Note: the PDK is modified. The flow below ran on ASAP7 with modified .lib files, in which the cells' delays, pin capacitances and power were randomly rescaled. The results are therefore not those of the original ASAP7. The other PDK files (.lef, .gds, wire RC) are unchanged.

`src/rtl/serial_adder_pkg.sv`:
```
// Shared types for the bit-serial adder: FSM state encoding.
// Latency: n/a (types only).
// Backpressure: n/a (types only).
package serial_adder_pkg;

  typedef enum logic [1:0] {
    IDLE  = 2'd0,
    SHIFT = 2'd1,
    DONE  = 2'd2
  } state_e;

endpackage

```
`src/rtl/full_adder.sv`:
```
// Full adder built from two half adders plus an OR of their carries.
// Latency: combinational.
// Backpressure: none.
module full_adder (
  input  logic A,
  input  logic B,
  input  logic Cin,
  output logic Sum,
  output logic Cout
);

  logic s0;
  logic c0;
  logic c1;

  half u_h0 (
    .A    (A),
    .B    (B),
    .Sum  (s0),
    .Cout (c0)
  );

  half u_h1 (
    .A    (s0),
    .B    (Cin),
    .Sum  (Sum),
    .Cout (c1)
  );

  // At most one of the two half-adder carries can be set, so OR is the majority.
  assign Cout = c0 | c1;

endmodule

```
`src/rtl/half.sv`:
```
// Half adder cell: single-bit sum and carry of two inputs.
// Latency: combinational.
// Backpressure: none.
module half (
  input  logic A,
  input  logic B,
  output logic Sum,
  output logic Cout
);

  assign Sum  = A ^ B;
  assign Cout = A & B;

endmodule

```
`src/rtl/serial_adder.sv`:
```
// Bit-serial adder: one full-adder cell adds A+B LSB-first, one bit per clock.
// Latency: done/Sum/Carry registered WIDTH+1 cycles after the accepting start edge.
// Backpressure: start is only sampled in IDLE; requests in SHIFT/DONE are dropped.
module serial_adder
  import serial_adder_pkg::*;
#(
  parameter int WIDTH = 8
) (
  input  logic             clk,
  input  logic             rst,
  input  logic             start,
  input  logic [WIDTH-1:0] A,
  input  logic [WIDTH-1:0] B,
  output logic             busy,
  output logic             done,
  output logic [WIDTH-1:0] Sum,
  output logic             Carry
);

  localparam int CNT_W = $clog2(WIDTH + 1);

  state_e             state_q, state_d;
  logic [WIDTH-1:0]   a_sr_q, a_sr_d;
  logic [WIDTH-1:0]   b_sr_q, b_sr_d;
  logic [WIDTH-1:0]   sum_sr_q, sum_sr_d;
  logic               c_q, c_d;
  logic [CNT_W-1:0]   cnt_q, cnt_d;
  logic               busy_q, busy_d;
  logic               done_q, done_d;
  logic [WIDTH-1:0]   sum_q, sum_d;
  logic               carry_q, carry_d;

  logic               fa_s;
  logic               fa_c;

  full_adder u_fa (
    .A    (a_sr_q[0]),
    .B    (b_sr_q[0]),
    .Cin  (c_q),
    .Sum  (fa_s),
    .Cout (fa_c)
  );

  // Next-state, datapath and output-register logic; everything holds by default.
  always_comb begin
    state_d  = state_q;
    a_sr_d   = a_sr_q;
    b_sr_d   = b_sr_q;
    sum_sr_d = sum_sr_q;
    c_d      = c_q;
    cnt_d    = cnt_q;
    done_d   = 1'b0;
    sum_d    = sum_q;
    carry_d  = carry_q;

    case (state_q)
      IDLE: begin
        if (start) begin
          a_sr_d  = A;
          b_sr_d  = B;
          c_d     = 1'b0;
          cnt_d   = '0;
          state_d = SHIFT;
        end
      end
      SHIFT: begin
        a_sr_d   = a_sr_q >> 1;
        b_sr_d   = b_sr_q >> 1;
        // Sum bits enter at the MSB so bit 0 lands at index 0 after WIDTH shifts.
        sum_sr_d = sum_sr_q >> 1;
        sum_sr_d[WIDTH-1] = fa_s;
        c_d      = fa_c;
        cnt_d    = cnt_q + CNT_W'(1);
        if (cnt_q == CNT_W'(WIDTH - 1)) begin
          state_d = DONE;
        end
      end
      DONE: begin
        // Results are published only here, so partial sums never reach Sum.
        sum_d   = sum_sr_q;
        carry_d = c_q;
        done_d  = 1'b1;
        state_d = IDLE;
      end
      default: begin
        state_d = IDLE;
      end
    endcase

    busy_d = (state_d == SHIFT);
  end

  // State and datapath registers with synchronous reset.
  always_ff @(posedge clk) begin
    if (rst) begin
      state_q  <= IDLE;
      a_sr_q   <= '0;
      b_sr_q   <= '0;
      sum_sr_q <= '0;
      c_q      <= 1'b0;
      cnt_q    <= '0;
      busy_q   <= 1'b0;
      done_q   <= 1'b0;
      sum_q    <= '0;
      carry_q  <= 1'b0;
    end else begin
      state_q  <= state_d;
      a_sr_q   <= a_sr_d;
      b_sr_q   <= b_sr_d;
      sum_sr_q <= sum_sr_d;
      c_q      <= c_d;
      cnt_q    <= cnt_d;
      busy_q   <= busy_d;
      done_q   <= done_d;
      sum_q    <= sum_d;
      carry_q  <= carry_d;
    end
  end

  assign busy  = busy_q;
  assign done  = done_q;
  assign Sum   = sum_q;
  assign Carry = carry_q;

endmodule
```
`config.mk`:
```
export PLATFORM = asap7
export DESIGN_NAME = serial_adder
export DESIGN_NICKNAME = d
export VERILOG_FILES = /design/src/rtl/serial_adder_pkg.sv /design/src/rtl/full_adder.sv /design/src/rtl/half.sv /design/src/rtl/serial_adder.sv
export SDC_FILE = /design/constraint.sdc
export NUM_CORES = 1
export LEC_CHECK = 0
export BC_NLDM_LIB_FILES = /design/modified/asap7sc7p5t_AO_RVT_FF_nldm_211120.lib /design/modified/asap7sc7p5t_INVBUF_RVT_FF_nldm_220122.lib /design/modified/asap7sc7p5t_OA_RVT_FF_nldm_211120.lib /design/modified/asap7sc7p5t_SIMPLE_RVT_FF_nldm_211120.lib /design/modified/asap7sc7p5t_SEQ_RVT_FF_nldm_220123.lib
export BUFFER_PORTS_ARGS = -buffer_cell BUFx2_ASAP7_75t_R
export CORE_UTILIZATION = 57
export CORNER = BC
export CTS_CLUSTER_SIZE = 25
export DETAILED_ROUTE_END_ITERATION = 12
export GPL_TIMING_DRIVEN = 0
export PLACE_DENSITY = 0.84
export SLEW_MARGIN = 20
export SYNTH_ARGS = -nofsm -noshare
export SYNTH_HDL_FRONTEND = slang
export SYNTH_HIERARCHICAL = 1
export SYNTH_MINIMUM_KEEP_SIZE = 0
export SYNTH_SLANG_ARGS = --single-unit
```
`constraint.sdc`:
```
# times in ps, capacitances in fF
create_clock -name clk -period 100 [get_ports clk]
set_input_delay 15 -clock clk [delete_from_list [all_inputs] [get_ports clk]]
set_output_delay 15 -clock clk [all_outputs]
set_load 1 [all_outputs]
```
`asap7_excerpts/config.mk`:
```
# Excerpt of asap7/config.mk
# A value set with ?= is a default, which the design's own settings replace.
export DONT_USE_CELLS          = *x1p*_ASAP7* *xp*_ASAP7*
export DONT_USE_CELLS          += SDF* ICG*
export MIN_ROUTING_LAYER       ?= M2
export MIN_CLK_ROUTING_LAYER   ?= M4
export MAX_ROUTING_LAYER       ?= M7
```
`asap7_excerpts/tech.lef`:
```
# Excerpt of asap7/lef/asap7_tech_1x_201209.lef
LAYER M2
  TYPE ROUTING ;
  DIRECTION HORIZONTAL ;
  WIDTH 0.018 ;
  PITCH 0.045 0.036 ;
END M2
LAYER M3
  TYPE ROUTING ;
  DIRECTION VERTICAL ;
  PITCH 0.036 ;
  WIDTH 0.018 ;
END M3
LAYER M4
  TYPE ROUTING ;
  DIRECTION HORIZONTAL ;
  PITCH 0.048 ;
  WIDTH 0.024 ;
END M4
LAYER M5
  TYPE ROUTING ;
  DIRECTION VERTICAL ;
  PITCH 0.048 ;
  WIDTH 0.024 ;
END M5
LAYER M6
  TYPE ROUTING ;
  DIRECTION HORIZONTAL ;
  PITCH 0.064 ;
  WIDTH 0.032 ;
END M6
LAYER M7
  TYPE ROUTING ;
  DIRECTION VERTICAL ;
  PITCH 0.064 ;
  WIDTH 0.032 ;
  TYPE ROUTING ;
  DIRECTION VERTICAL ;
END M7
# Excerpt of asap7/lef/asap7sc7p5t_28_R_1x_220121a.lef
SITE asap7sc7p5t
  CLASS CORE ;
  SIZE 0.054 BY 0.270 ;
END asap7sc7p5t
```
`asap7_excerpts/setRC.tcl`:
```
# Excerpt of asap7/setRC.tcl
# kohm/um and fF/um, for estimates until the routed wires are extracted.
set_layer_rc -layer M2 -resistance 4.62311E-02 -capacitance 1.84542E-01
set_layer_rc -layer M3 -resistance 3.63251E-02 -capacitance 1.53955E-01
set_layer_rc -layer M4 -resistance 2.03083E-02 -capacitance 1.89434E-01
set_layer_rc -layer M5 -resistance 1.93005E-02 -capacitance 1.71593E-01
set_layer_rc -layer M6 -resistance 1.18619E-02 -capacitance 1.76146E-01
set_layer_rc -layer M7 -resistance 1.25311E-02 -capacitance 1.47030E-01
set_wire_rc -signal -resistance 3.23151E-02 -capacitance 1.73323E-01
set_wire_rc -clock -resistance 5.13971E-02 -capacitance 1.44549E-01
```
`asap7_excerpts/modified/cells.lib`:
```
/* Modified .lib (not the original ASAP7 values) */
/* Excerpt of the modified library that the flow read. It holds, for a selection of cell families,
   the type with the most instances after synthesis of run 1. Some cells of the worst setup path
   after layout of run 1 are included. Some of that path's arcs have their delay table, with only
   the index points near the path's slews and loads. The other tables are samples, cut to their
   first index points. All files have the units and conditions of the first. Everything else is left
   out. */
/* /design/modified/asap7sc7p5t_AO_RVT_FF_nldm_211120.lib (modified) */
library (asap7sc7p5t_AO_RVT_FF_nldm_211120) {
  delay_model : table_lookup;
  capacitive_load_unit (1,ff);
  leakage_power_unit : "1pW";
  time_unit : "1ps";
  voltage_unit : "1V";
  input_threshold_pct_fall : 50;
  input_threshold_pct_rise : 50;
  nom_voltage : 0.77;
  output_threshold_pct_fall : 50;
  output_threshold_pct_rise : 50;
  slew_lower_threshold_pct_fall : 10;
  slew_lower_threshold_pct_rise : 10;
  slew_upper_threshold_pct_fall : 90;
  slew_upper_threshold_pct_rise : 90;
  lu_table_template (delay_template_7x7_x1) {
    variable_1 : input_net_transition;
    variable_2 : total_output_net_capacitance;
  }
  power_lut_template (power_template_7x7_x1) {
    variable_1 : input_transition_time;
    variable_2 : total_output_net_capacitance;
  }
  cell (AO21x1_ASAP7_75t_R) {
    area : 0.08748;
    pin (Y) {
      direction : output;
      function : "(A1 * A2) + (B)";
      timing () {
        related_pin : "A1";
        timing_sense : positive_unate;
        timing_type : combinational;
        cell_fall (delay_template_7x7_x1) {
          index_1 ("5, 10");
          index_2 ("0.72, 1.44");
          values ( \
            "9.12454, 10.5223", \
            "10.0797, 11.4767" \
          );
        }
      }
    }
    pin (A1) {
      direction : input;
      capacitance : 0.452606;
      rise_capacitance : 0.452606;
      fall_capacitance : 0.446466;
    }
    pin (A2) {
      direction : input;
      capacitance : 0.462946;
      rise_capacitance : 0.462946;
      fall_capacitance : 0.462821;
    }
    pin (B) {
      direction : input;
      capacitance : 0.463158;
      rise_capacitance : 0.457577;
      fall_capacitance : 0.463158;
    }
  }
  cell (AOI21x1_ASAP7_75t_R) {
    area : 0.11664;
    pin (Y) {
      direction : output;
      function : "(!A1 * !B) + (!A2 * !B)";
      timing () {
        related_pin : "A2";
        timing_sense : negative_unate;
        timing_type : combinational;
        cell_rise (delay_template_7x7_x1) {
          index_1 ("5, 10");
          index_2 ("0.72, 1.44");
          values ( \
            "4.84861, 6.04028", \
            "5.61629, 6.82419" \
          );
        }
      }
    }
    pin (A1) {
      direction : input;
      capacitance : 0.905047;
      rise_capacitance : 0.892994;
      fall_capacitance : 0.905047;
    }
    pin (A2) {
      direction : input;
      capacitance : 0.795532;
      rise_capacitance : 0.794853;
      fall_capacitance : 0.795532;
    }
    pin (B) {
      direction : input;
      capacitance : 0.906383;
      rise_capacitance : 0.906383;
      fall_capacitance : 0.904565;
    }
  }
  cell (AOI221x1_ASAP7_75t_R) {
    area : 0.20412;
    leakage_power () {
      value : 101.595;
    }
    pin (Y) {
      direction : output;
      function : "(!A1 * !B1 * !C) + (!A1 * !B2 * !C) + (!A2 * !B1 * !C) + (!A2 * !B2 * !C)";
      internal_power () {
        related_pin : "C";
        when : "(!A1 * !A2 * !B1 * !B2)";
        rise_power (power_template_7x7_x1) {
          index_1 ("5, 10, 20");
          index_2 ("0.72, 1.44");
          values ( \
            "0.22029, 0.222974", \
            "0.214908, 0.217683", \
            "0.214243, 0.216291" \
          );
        }
      }
    }
    pin (A1) {
      direction : input;
      capacitance : 0.712234;
      rise_capacitance : 0.699779;
      fall_capacitance : 0.712234;
    }
    pin (A2) {
      direction : input;
      capacitance : 0.678688;
      rise_capacitance : 0.671402;
      fall_capacitance : 0.678688;
    }
    pin (B1) {
      direction : input;
      capacitance : 0.713982;
      rise_capacitance : 0.702602;
      fall_capacitance : 0.713982;
    }
    pin (B2) {
      direction : input;
      capacitance : 0.684155;
      rise_capacitance : 0.677402;
      fall_capacitance : 0.684155;
    }
    pin (C) {
      direction : input;
      capacitance : 0.695939;
      rise_capacitance : 0.695939;
      fall_capacitance : 0.695081;
    }
  }
}
/* /design/modified/asap7sc7p5t_INVBUF_RVT_FF_nldm_220122.lib (modified) */
library (asap7sc7p5t_INVBUF_RVT_FF_nldm_211120) {
  lu_table_template (delay_template_7x7_x1) {
    variable_1 : input_net_transition;
    variable_2 : total_output_net_capacitance;
  }
  cell (BUFx3_ASAP7_75t_R) {
    area : 0.08748;
    leakage_power () {
      value : 212.658;
    }
    pin (Y) {
      direction : output;
      function : "A";
      timing () {
        related_pin : "A";
        timing_sense : positive_unate;
        timing_type : combinational;
        cell_fall (delay_template_7x7_x1) {
          index_1 ("10, 20, 40");
          index_2 ("1.44, 2.88, 5.76");
          values ( \
            "11.8587, 13.2447, 15.5749", \
            "14.5112, 15.8939, 18.2286", \
            "18.4529, 19.9464, 22.3846" \
          );
        }
      }
    }
    pin (A) {
      direction : input;
      capacitance : 0.478524;
      rise_capacitance : 0.478423;
      fall_capacitance : 0.478524;
    }
  }
  cell (BUFx6f_ASAP7_75t_R) {
    area : 0.1458;
    pin (Y) {
      direction : output;
      function : "A";
      timing () {
        related_pin : "A";
        timing_sense : positive_unate;
        timing_type : combinational;
        cell_fall (delay_template_7x7_x1) {
          index_1 ("10, 20");
          index_2 ("5.76, 11.52");
          values ( \
            "12.8863, 15.2607", \
            "15.5528, 17.8837" \
          );
        }
      }
    }
    pin (A) {
      direction : input;
      capacitance : 0.91988;
      rise_capacitance : 0.91988;
      fall_capacitance : 0.917438;
    }
  }
  cell (INVx1_ASAP7_75t_R) {
    area : 0.04374;
    leakage_power () {
      value : 74.6911;
    }
    pin (Y) {
      direction : output;
      function : "!A";
    }
    pin (A) {
      direction : input;
      capacitance : 0.540136;
      rise_capacitance : 0.540106;
      fall_capacitance : 0.540136;
    }
  }
  cell (INVx4_ASAP7_75t_R) {
    area : 0.08748;
    pin (Y) {
      direction : output;
      function : "!A";
      timing () {
        related_pin : "A";
        timing_sense : negative_unate;
        timing_type : combinational;
        cell_fall (delay_template_7x7_x1) {
          index_1 ("10, 20");
          index_2 ("2.88, 5.76, 11.52");
          values ( \
            "5.2761, 7.28248, 10.5001", \
            "6.63099, 9.24827, 13.2803" \
          );
        }
      }
    }
    pin (A) {
      direction : input;
      capacitance : 2.04871;
      rise_capacitance : 2.04871;
      fall_capacitance : 2.04579;
    }
  }
}
/* /design/modified/asap7sc7p5t_OA_RVT_FF_nldm_211120.lib (modified) */
library (asap7sc7p5t_OA_RVT_FF_nldm_211120) {
  lu_table_template (delay_template_7x7_x1) {
    variable_1 : input_net_transition;
    variable_2 : total_output_net_capacitance;
  }
  power_lut_template (power_template_7x7_x1) {
    variable_1 : input_transition_time;
    variable_2 : total_output_net_capacitance;
  }
  cell (OA211x2_ASAP7_75t_R) {
    area : 0.11664;
    leakage_power () {
      value : 236.22;
    }
    pin (Y) {
      direction : output;
      function : "(A1 * B * C) + (A2 * B * C)";
      internal_power () {
        related_pin : "C";
        when : "(!A1 * A2 * B)";
        rise_power (power_template_7x7_x1) {
          index_1 ("5, 10");
          index_2 ("1.44, 2.88, 5.76");
          values ( \
            "0.263639, 0.270531, 0.281139", \
            "0.261195, 0.267853, 0.278553" \
          );
        }
      }
    }
    pin (A1) {
      direction : input;
      capacitance : 0.400463;
      rise_capacitance : 0.397113;
      fall_capacitance : 0.400463;
    }
    pin (A2) {
      direction : input;
      capacitance : 0.42211;
      rise_capacitance : 0.42185;
      fall_capacitance : 0.42211;
    }
    pin (B) {
      direction : input;
      capacitance : 0.323393;
      rise_capacitance : 0.323393;
      fall_capacitance : 0.318415;
    }
    pin (C) {
      direction : input;
      capacitance : 0.330973;
      rise_capacitance : 0.330973;
      fall_capacitance : 0.324965;
    }
  }
  cell (OA21x2_ASAP7_75t_R) {
    area : 0.10206;
    pin (Y) {
      direction : output;
      function : "(A1 * B) + (A2 * B)";
      timing () {
        related_pin : "A1";
        timing_sense : positive_unate;
        timing_type : combinational;
        cell_fall (delay_template_7x7_x1) {
          index_1 ("5, 10");
          index_2 ("5.76, 11.52, 23.04");
          values ( \
            "13.9196, 18.1888, 26.234", \
            "14.5474, 18.8227, 26.8651" \
          );
        }
      }
    }
    pin (A1) {
      direction : input;
      capacitance : 0.457584;
      rise_capacitance : 0.451489;
      fall_capacitance : 0.457584;
    }
    pin (A2) {
      direction : input;
      capacitance : 0.479883;
      rise_capacitance : 0.479883;
      fall_capacitance : 0.479832;
    }
    pin (B) {
      direction : input;
      capacitance : 0.470878;
      rise_capacitance : 0.470878;
      fall_capacitance : 0.465646;
    }
  }
}
/* /design/modified/asap7sc7p5t_SIMPLE_RVT_FF_nldm_211120.lib (modified) */
library (asap7sc7p5t_SIMPLE_RVT_FF_nldm_250407) {
  lu_table_template (delay_template_7x7) {
    variable_1 : input_net_transition;
    variable_2 : total_output_net_capacitance;
  }
  cell (AND2x2_ASAP7_75t_R) {
    area : 0.08748;
    cell_leakage_power : 116.979;
    leakage_power () {
      value : 116.979;
    }
    pin (Y) {
      direction : output;
      function : "(A * B)";
      timing () {
        related_pin : "A";
        timing_sense : positive_unate;
        timing_type : combinational;
        cell_rise (delay_template_7x7) {
          index_1 ("5, 10, 20");
          index_2 ("1.44, 2.88, 5.76");
          values ( \
            "9.23567, 10.8171, 13.5451", \
            "9.85213, 11.432, 14.1564", \
            "10.9523, 12.5406, 15.273" \
          );
        }
      }
    }
    pin (A) {
      direction : input;
      capacitance : 0.424145;
      rise_capacitance : 0.424145;
      fall_capacitance : 0.415677;
    }
    pin (B) {
      direction : input;
      capacitance : 0.432758;
      rise_capacitance : 0.432104;
      fall_capacitance : 0.432758;
    }
  }
  cell (NAND2x1_ASAP7_75t_R) {
    area : 0.08748;
    cell_leakage_power : 102.962;
    leakage_power () {
      value : 102.962;
    }
    pin (Y) {
      direction : output;
      function : "(!A) + (!B)";
      timing () {
        related_pin : "A";
        timing_sense : negative_unate;
        timing_type : combinational;
        cell_rise (delay_template_7x7) {
          index_1 ("5, 10, 20");
          index_2 ("0.72, 1.44, 2.88");
          values ( \
            "5.42846, 6.83004, 9.55451", \
            "6.57579, 7.98574, 10.7288", \
            "8.60601, 10.2836, 13.1348" \
          );
        }
      }
    }
    pin (A) {
      direction : input;
      capacitance : 0.884764;
      rise_capacitance : 0.884764;
      fall_capacitance : 0.857154;
    }
    pin (B) {
      direction : input;
      capacitance : 0.886051;
      rise_capacitance : 0.884731;
      fall_capacitance : 0.886051;
    }
  }
  cell (NOR2x1_ASAP7_75t_R) {
    area : 0.08748;
    cell_leakage_power : 61.9284;
    leakage_power () {
      value : 61.9284;
    }
    pin (Y) {
      direction : output;
      function : "(!A * !B)";
      timing () {
        related_pin : "A";
        timing_sense : negative_unate;
        timing_type : combinational;
        cell_rise (delay_template_7x7) {
          index_1 ("5, 10");
          index_2 ("0.72, 1.44, 2.88");
          values ( \
            "5.56019, 7.10824, 10.136", \
            "6.55892, 8.15638, 11.1993" \
          );
        }
      }
    }
    pin (A) {
      direction : input;
      capacitance : 0.849763;
      rise_capacitance : 0.821145;
      fall_capacitance : 0.849763;
    }
    pin (B) {
      direction : input;
      capacitance : 0.861268;
      rise_capacitance : 0.861268;
      fall_capacitance : 0.859739;
    }
  }
  cell (OR3x1_ASAP7_75t_R) {
    area : 0.08748;
    cell_leakage_power : 118.675;
    leakage_power () {
      value : 118.675;
    }
    pin (Y) {
      direction : output;
      function : "(A) + (B) + (C)";
      timing () {
        related_pin : "A";
        timing_sense : positive_unate;
        timing_type : combinational;
        cell_rise (delay_template_7x7) {
          index_1 ("5, 10, 20");
          index_2 ("0.72, 1.44, 2.88");
          values ( \
            "6.98987, 8.44627, 11.1761", \
            "7.97454, 9.43278, 12.1678", \
            "9.31952, 10.7988, 13.5712" \
          );
        }
      }
    }
    pin (A) {
      direction : input;
      capacitance : 0.516419;
      rise_capacitance : 0.516419;
      fall_capacitance : 0.515449;
    }
    pin (B) {
      direction : input;
      capacitance : 0.484418;
      rise_capacitance : 0.475153;
      fall_capacitance : 0.484418;
    }
    pin (C) {
      direction : input;
      capacitance : 0.510552;
      rise_capacitance : 0.500199;
      fall_capacitance : 0.510552;
    }
  }
  cell (XOR2x1_ASAP7_75t_R) {
    area : 0.17496;
    cell_leakage_power : 211.904;
    leakage_power () {
      value : 211.904;
    }
    pin (Y) {
      direction : output;
      function : "(A * !B) + (!A * B)";
      timing () {
        related_pin : "A";
        timing_sense : non_unate;
        timing_type : combinational;
        cell_rise (delay_template_7x7) {
          index_1 ("5, 10, 20");
          index_2 ("0.72, 1.44, 2.88");
          values ( \
            "6.47912, 8.05163, 11.0947", \
            "7.38159, 8.96127, 12.0276", \
            "8.77667, 10.6025, 13.878" \
          );
        }
      }
    }
    pin (A) {
      direction : input;
      capacitance : 1.4964;
      rise_capacitance : 1.4964;
      fall_capacitance : 1.48518;
    }
    pin (B) {
      direction : input;
      capacitance : 1.49329;
      rise_capacitance : 1.49329;
      fall_capacitance : 1.43926;
    }
  }
}
/* /design/modified/asap7sc7p5t_SEQ_RVT_FF_nldm_220123.lib (modified) */
library (asap7sc7p5t_SEQ_RVT_FF_nldm_220123) {
  lu_table_template (delay_template_7x7) {
    variable_1 : input_net_transition;
    variable_2 : total_output_net_capacitance;
  }
  power_lut_template (passive_power_template_7x1) {
    variable_1 : input_transition_time;
  }
  cell (DFFHQNx1_ASAP7_75t_R) {
    area : 0.2916;
    leakage_power () {
      value : 226.047;
    }
    pin (QN) {
      direction : output;
      function : "IQN";
      timing () {
        related_pin : "CLK";
        timing_sense : non_unate;
        timing_type : rising_edge;
        cell_rise (delay_template_7x7) {
          index_1 ("10, 20, 40, 80");
          index_2 ("0.72, 1.44, 2.88, 5.76");
          values ( \
            "20.4901, 22.3992, 25.5619, 30.8614", \
            "21.9772, 23.9105, 27.069, 32.3575", \
            "24.1265, 26.0634, 29.2208, 34.5087", \
            "26.9244, 28.8611, 32.0192, 37.3079" \
          );
        }
      }
    }
    pin (CLK) {
      direction : input;
      capacitance : 0.53767;
      rise_capacitance : 0.532972;
      fall_capacitance : 0.53767;
      internal_power () {
        when : "(!D * !QN)";
        fall_power (passive_power_template_7x1) {
          index_1 ("5, 10, 20");
          values ( \
            "0.861327, 0.854374, 0.848186" \
          );
        }
      }
    }
    pin (D) {
      direction : input;
      capacitance : 0.639991;
      rise_capacitance : 0.639991;
      fall_capacitance : 0.637834;
    }
    ff (IQN,IQNN) {
      clocked_on : "CLK";
      next_state : "!D";
    }
  }
}
```
The following results are with the modified .lib, not the original.
The excerpt's cells in the synthesized netlist of run 1
cells by type
  cell type                      count  area (um^2)
  DFFHQNx1                       41     11.956
  NAND2x1                        27     2.362
  OA211x2                        21     2.449
  INVx1                          20     0.875
  OA21x2                         18     1.837
  AOI221x1                       14     2.858
  BUFx3                          13     1.137
  OR3x1                          6      0.525
  AND2x2                         5      0.437
  AO21x1                         5      0.437
  BUFx6f                         4      0.583
  NOR2x1                         4      0.350
  XOR2x1                         2      0.350
  AOI21x1                        1      0.117
  INVx4                          1      0.087
  types not in the excerpt (13)  30     2.858
  all cells                      212    29.218

Slew, load and delay along the final worst setup path of run 1
Extracted parasitics: loads include the wires, and delays are computed at the effective capacitance, not at the whole load.

launch
  path type = register to register
  launch clock arrival = 31.9 ps

arcs
  cell type  timing arc  edge in and out  input wire delay (ps)  input transition (ps)  fanout  output load (fF)  arc delay (ps)  output arrival (ps)
  DFFHQNx1   CLK->QN     rise->rise       0.0                    23.2                   2       2.57              26.7            58.6
  INVx4      A->Y        rise->fall       0.2                    14.1                   8       6.02              7.9             66.6
  BUFx3      A->Y        fall->fall       0.7                    10.9                   3       2.00              12.6            79.9
  OA21x2     A1->Y       fall->fall       0.2                    5.9                    9       6.22              13.8            93.9
  BUFx6f     A->Y        fall->fall       1.3                    13.1                   10      6.18              13.7            108.9
  AO21x1     A1->Y       fall->fall       0.2                    7.8                    1       1.00              10.2            119.2
  AOI21x1    A2->Y       fall->rise       0.1                    5.5                    1       0.73              4.9             124.3

at the end point
  arrival = 124.3 ps
  required time = 127.6 ps
  slack = 3.3 ps

The following results are with the modified .lib, not the original.
==> reports/metrics.yaml, run 1 <==
timing:
  tns_ps: 0
  timing.final.crit_share_pct: 96.7
  maxSlewHeadroom_pct: 91.6
  worst_slack_ps: 3.28
  hold_viol: 0
  finClkSkew_ps: 2.96
  worstMarginPinSlew_ps: 26.7
  setup_viol: 0
  fin_hold_ws_ps: 1.95
  rsz0062_at_grt: "false"
  drv_slew: 0
  fmax_mhz: 10300
  finalCriticalPeriod_ps: 96.7
clock_tree:
  insertion_delay_ps: 33
  path_clk_slew_ps: 25
  root_buffer: "BUFx2"
  h-tree-depth: 2
  cts.sinks: 41
  cts_made_buffers: 5
  cts_tree: "built"
  cts_buffer_depth: 2
detailed_routing:
  drt-initial-drc-count: 29
  firstDrtPassIters: 3
  wl_per_cell_um: 1.49
  top_layer: "M5"
  vias: 1982
  ant_nets: 0
  via_per_inst: 6.16
  m2_length_um: 185
  routed_wirelength_um: 479
  m4WireLength_um: 45
  post-route-drc-count: 0
  wl_m3_um: 228
cells_and_area:
  final_area_um2: 35.1
  fin_cells: 322
  fin_nets: 288
  antenna_cells: 0
  finish.utilization_pct: 70.1
  nFillCells: 273
  areaGrowthSynthToFinish_pct: 20.0
  drive_gt1_share_pct: 53.0
worst_setup_path:
  critPathRequiredTime_ps: 128
  critPathMaxStageDelay_ps: 27
  cp.arrival_ps: 124
  worstSetupStartpointType: "register"
  ff2ff_path_depth: 6
  path_cells: "INVx4, BUFx3, OA21x2, BUFx6f, AO21x1, AOI21x1"
  crit_slowest_cell: "DFFHQNx1"
  critPathKind: "register to register"
  crit_cells: 6
  worst-path-buf-inv: 3
  end_kind: "register"
  worstPathMaxFanout: 10
  path_delay_family: "buffers and inverters"
  rrSetupSlack_ps: 3
logic_synthesis:
  ys_seq_area_share_pct: 40.9
  synthDominantCellAreaShare_pct: 40.9
  postSynthAreaPerCell_um2: 0.138
  synth_area_um2: 29.2
  synthCells: 212
  syn-num-nets: 231
  ys.flop_type: "DFFHQNx1"
  yosysUniqueCellTypes: 28
  ys_top_cells_by_count: "DFFHQNx1 (41), NAND2x1 (27), OA211x2 (21)"
  yosys_warnings: 35
  yosysMostFrequentCell: "DFFHQNx1"
  synth_async_sr_flop_share_pct: 0
  yosysTopAreaCell: "DFFHQNx1"
  synth-seq-cells: 41
  ys_top_cells_by_area: "DFFHQNx1 (41%), AOI221x1 (9.8%), OA211x2 (8.4%)"
power:
  total_power_mw: 1.35
  p_per_area_mw_per_mm2: 38400
  vdd_ir_drop_max_uv: 8200
  p_leak_nw: 35.8
placement:
  dp_hpwl_um: 332
  place_ws_ps: -2.40
  place.gp.congestion: 0.488
  portBuffers: 28
  placed_area_um2: 32.8
  place_inst: 292
run_status:
  status: "complete, no violations"
hold_path:
  hold_class: "input pin to register"
  hold_depth: 3
floorplanning:
  die-area_um2: 83.9
  core_region_area_um2: 50.0
  row_count: 26
  fp.dieH_um: 9.16
  ios: 30
  initial_core_util_pct: 58.4
  fp.dieW_um: 9.16
global_routing:
  grt.overflow.total: 0
  track_usage_pct: 7.43
  grt_pass1_vias: 1876
  grt_max_degree: 13
  grt_pass1_wl_um: 815
flow_run:
  cap_violations: 0
## what timing repair did
item / 4_1_cts / 5_1_grt
gates resized for setup: 3 / 0
hold buffers: 16 / 0
pin swaps: 2 / 2
setup endpoints to repair: 2 / 3
hold endpoints to repair: 15 / 0
setup buffers: 3 / 4
## worst paths after layout
kind / start / end
setup / recovery: busy / cnt_q[3]
hold / removal: rst / b_sr_q[0]
hold reg to reg: b_sr_q[3] / b_sr_q[3]
setup reg to reg: busy / cnt_q[3]
## area by class of cell
cell class,count,area [µm²],share of cell area (%)
Buffer,31,2.83,8.07
Clock inverter,3,0.190,0.541
Multi-Input combinational cell,116,13.3,37.8
Sequential cell,41,12.0,34.1
Inverter,23,1.14,3.24
Tap cell,52,1.52,4.32
Timing Repair Buffer,51,3.82,10.9
Clock buffer,5,0.365,1.04
## worst reg2reg max path: stages, from the launching register on
cell and delay, ps:
DFFHQNx1 27, INVx4 8, BUFx3 13, OA21x2 14
BUFx6f 15, AO21x1 10, AOI21x1 5
## per-layer routing
layer | global-route usage (%) | vias to the layer above
M1 | - | 818
M2 | 16.0 | 1030
M3 | 14.1 | 111
M4 | 2.97 | 23
M5 | 3.25 | 0
M6 | 0 | 0
M7 | 0 | -
## cell usage in the layout, fill, tap and decap left out
| cell | netlist | layout |
|---|---|---|
| AND2x2 | 5 | 5 |
| AND2x4 | 1 | 1 |
| AND3x1 | 3 | 3 |
| AND4x1 | 1 | 1 |
| AO21x1 | 5 | 5 |
| AO32x1 | 1 | 1 |
| AOI21x1 | 1 | 1 |
| AOI221x1 | 14 | 14 |
| BUFx2 | 13 | 61 |
| BUFx3 | 13 | 20 |
| BUFx4f | 2 | 2 |
| BUFx6f | 4 | 4 |
| DFFHQNx1 | 41 | 41 |
| INVx1 | 20 | 18 |
| INVx2 | 0 | 4 |
| INVx3 | 2 | 3 |
| INVx4 | 1 | 1 |
| NAND2x1 | 27 | 27 |
| NAND2x2 | 1 | 1 |
| NOR2x1 | 4 | 4 |
| NOR3x1 | 1 | 1 |
| OA211x2 | 21 | 21 |
| OA21x2 | 18 | 18 |
| OAI21x1 | 2 | 2 |
| OR2x2 | 1 | 1 |
| OR2x6 | 1 | 1 |
| OR3x1 | 6 | 6 |
| OR4x1 | 1 | 1 |
| XOR2x1 | 2 | 2 |
## power by group
part,internal (mW),switching [mW],total (mW)
Combinational,0.148,0.0888,0.237
Clock,0.110,0.207,0.317
Sequential,0.772,0.0201,0.792
Total,1.03,0.316,1.35
## cell families (layout without fill, tap and decap cells)
kind of cell           count (synthesis)  count (layout)  share of synthesized area, %
AO/OA/AOI/OAI                         62              62                          27.5
XOR/XNOR                               2               2                          1.20
buffers and inverters                 55             113                          13.7
flip-flops                            41              41                          40.9
AND/OR/NAND/NOR                       52              52                          16.6
## flip-flops by register name (all words and copies together), names as in the netlist
name / count
Carry: 1
busy: 1
state_q: 1
done: 1
a_sr_q: 8
cnt_q: 4
Sum: 8
sum_sr_q: 8
c_q: 1
b_sr_q: 8
Power figures use the tool's default switching activity.
==> run 2: changes to the inputs <==
--- a/config.mk
+++ b/config.mk
@@ -7,2 +7,3 @@
 export LEC_CHECK = 0
+export ABC_CLOCK_PERIOD_IN_PS = 100
 export BC_NLDM_LIB_FILES = /design/modified/asap7sc7p5t_AO_RVT_FF_nldm_211120.lib /design/modified/asap7sc7p5t_INVBUF_RVT_FF_nldm_220122.lib /design/modified/asap7sc7p5t_OA_RVT_FF_nldm_211120.lib /design/modified/asap7sc7p5t_SIMPLE_RVT_FF_nldm_211120.lib /design/modified/asap7sc7p5t_SEQ_RVT_FF_nldm_220123.lib
==> constraint.sdc (replaced) <==
# times in ps, capacitances in fF
create_clock -name clk -period 100 [get_ports clk]
set_input_delay 25 -clock clk [delete_from_list [all_inputs] [get_ports clk]]
set_output_delay 25 -clock clk [all_outputs]
set_load 1 [all_outputs]
The following results are with the modified .lib, not the original.
==> run 2 against run 1 <==
Compared with the run above: the flow now finishes with violations (setup timing); maximum frequency down 3.3%; worst hold slack better by 0.62 ps; via count is 3.3% lower; global-route usage down 0.12 points; total power decreased by 0.62%; die area is the same; core utilization down 1.0 points; register-to-register slack worse by 3 ps; setup slack worse by 3.3 ps; final cell count decreased by 3.7%; first-iteration DRC count rose by 21%.
==> reports/metrics.yaml, run 2 (same netlist as run 1, synthesis figures left out) <==
run_status:
  status: "complete, but fails checks"
  violations: "setup timing"
placement:
  place_ws_ps: -2.40
  place.gp.congestion: 0.488
  portBuffers: 28
  place_inst: 292
  dp_hpwl_um: 332
clock_tree:
  cts_buffer_depth: 2
  cts.sinks: 41
  insertion_delay_ps: 33
  hold_buffers: 0
  path_clk_slew_ps: 25
  root_buffer: "BUFx2"
  cts_made_buffers: 5
  cts_tree: "built"
  h-tree-depth: 2
hold_path:
  hold_class: "input pin to register"
  hold_depth: 2
timing:
  drv_slew: 0
  worstMarginPinSlew_ps: 26.5
  finalCriticalPeriod_ps: 100
  fmax_mhz: 10000
  hold_viol: 0
  worst_slack_ps: -0.0379
  rsz0062_at_grt: "true"
  setup_viol: 2
  tns_ps: -0.0729
  timing.final.crit_share_pct: 100
  finClkSkew_ps: 2.89
  maxSlewHeadroom_pct: 91.7
cells_and_area:
  antenna_cells: 0
  multiInputGateArea_um2: 13.3
  finish.utilization_pct: 69.1
  ff_latch_area_um2: 12.0
  drive_gt1_share_pct: 53.5
  areaGrowthSynthToFinish_pct: 18.3
  fin_cells: 310
  mostFrequentLayoutCells: "DFFHQNx1 (41), BUFx2 (39), BUFx3 (28)"
  final_common_cell: "DFFHQNx1"
  nFillCells: 274
  fin_nets: 276
power:
  total_power_mw: 1.34
  p_seq_share_pct: 59.2
  power_frac_comb_pct: 17.4
  internal-power_mw: 1.03
  p_clk_share_pct: 23.4
  vdd_ir_drop_max_uv: 8130
  p_per_area_mw_per_mm2: 38700
  p_leak_nw: 36.0
  p_sw_share_pct: 23.3
  p_switching_uw: 312
floorplanning:
  initial_core_util_pct: 58.4
  core_region_area_um2: 50.0
  die-area_um2: 83.9
  fp.dieW_um: 9.16
  fp.dieH_um: 9.16
  row_count: 26
  ios: 30
worst_setup_path:
  cp.arrival_ps: 133
  worstPathMaxFanout: 9
  worstSetupStartpointType: "register"
  end_kind: "register"
  critPathRequiredTime_ps: 133
  critPathKind: "register to register"
  ff2ff_path_depth: 7
detailed_routing:
  vias: 1916
  post-route-drc-count: 0
  ant_nets: 0
  routed_wirelength_um: 476
  via_per_inst: 6.18
  firstDrtPassIters: 4
  wl_per_cell_um: 1.54
  drt-initial-drc-count: 35
global_routing:
  track_usage_pct: 7.31
  grt_max_degree: 13
  grt_pass1_vias: 1835
  grt.overflow.total: 0
  grt_pass1_wl_um: 801
flow_run:
  cap_violations: 0
run 2: cell types whose count changed in the layout (fill, tap and decap cells not counted), sizes merged:
cell  delta
BUF     -12
run 2: final timing paths:
path / start / slack, ps / to
max: busy / -0.04 / sum_sr_q[2]
min: rst / 3 / b_sr_q[4]
max reg2reg: busy / -0.04 / sum_sr_q[2]
min reg2reg: b_sr_q[3] / 23 / b_sr_q[3]
run 2: cell type report:
class | count | area share (%)
clock buffer | 5 | 1.05
timing repair buffer | 39 | 9.11
sequential | 41 | 34.6
buffer | 31 | 8.35
tap | 52 | 4.39
inverter | 23 | 3.59
multi-input combinational | 116 | 38.4
clock inverter | 3 | 0.549
run 2: what timing repair did:
item,in CTS,in global routing
pin swaps,2,1
setup buffers,6,5
setup endpoints to repair,2,21
resized for setup,3,15
run 2: through the flow:
step	hold WS, ps	cell area, µm²
floorplan	21.6	29.2
global placement	22.4	32.8
detailed placement	22.3	32.8
CTS	1.58	33.8
global route	0.840	34.6
finish	2.58	34.6
run 2: power by group through the flow:
stage | Sequential, mW | Combinational (mW) | Clock, mW
after floorplan | 0.818 | 0.167 | 0
after detailed placement | 0.821 | 0.205 | 0
final | 0.792 | 0.232 | 0.313
after global placement | 0.820 | 0.203 | 0
after CTS | 0.792 | 0.218 | 0.318
after global routing | 0.794 | 0.241 | 0.335
run 2: routing by layer:
metal  vias to the layer above  routed length, µm  GRT usage (%)
M1                         794                  -              -
M2                         986                187           15.7
M3                         113                224           13.7
M4                          23                 44           3.07
M5                           0                 20           3.25
M6                           0                  0              0
M7                           -                  0              0
run 2: worst max-delay path, stage by stage (launching register included):
cell and delay (ps):
DFFHQNx1 27, INVx4 5, BUFx3 14, NAND2x2 12, BUFx3 13, NAND2x1 3, OA211x2 14, BUFx2 11
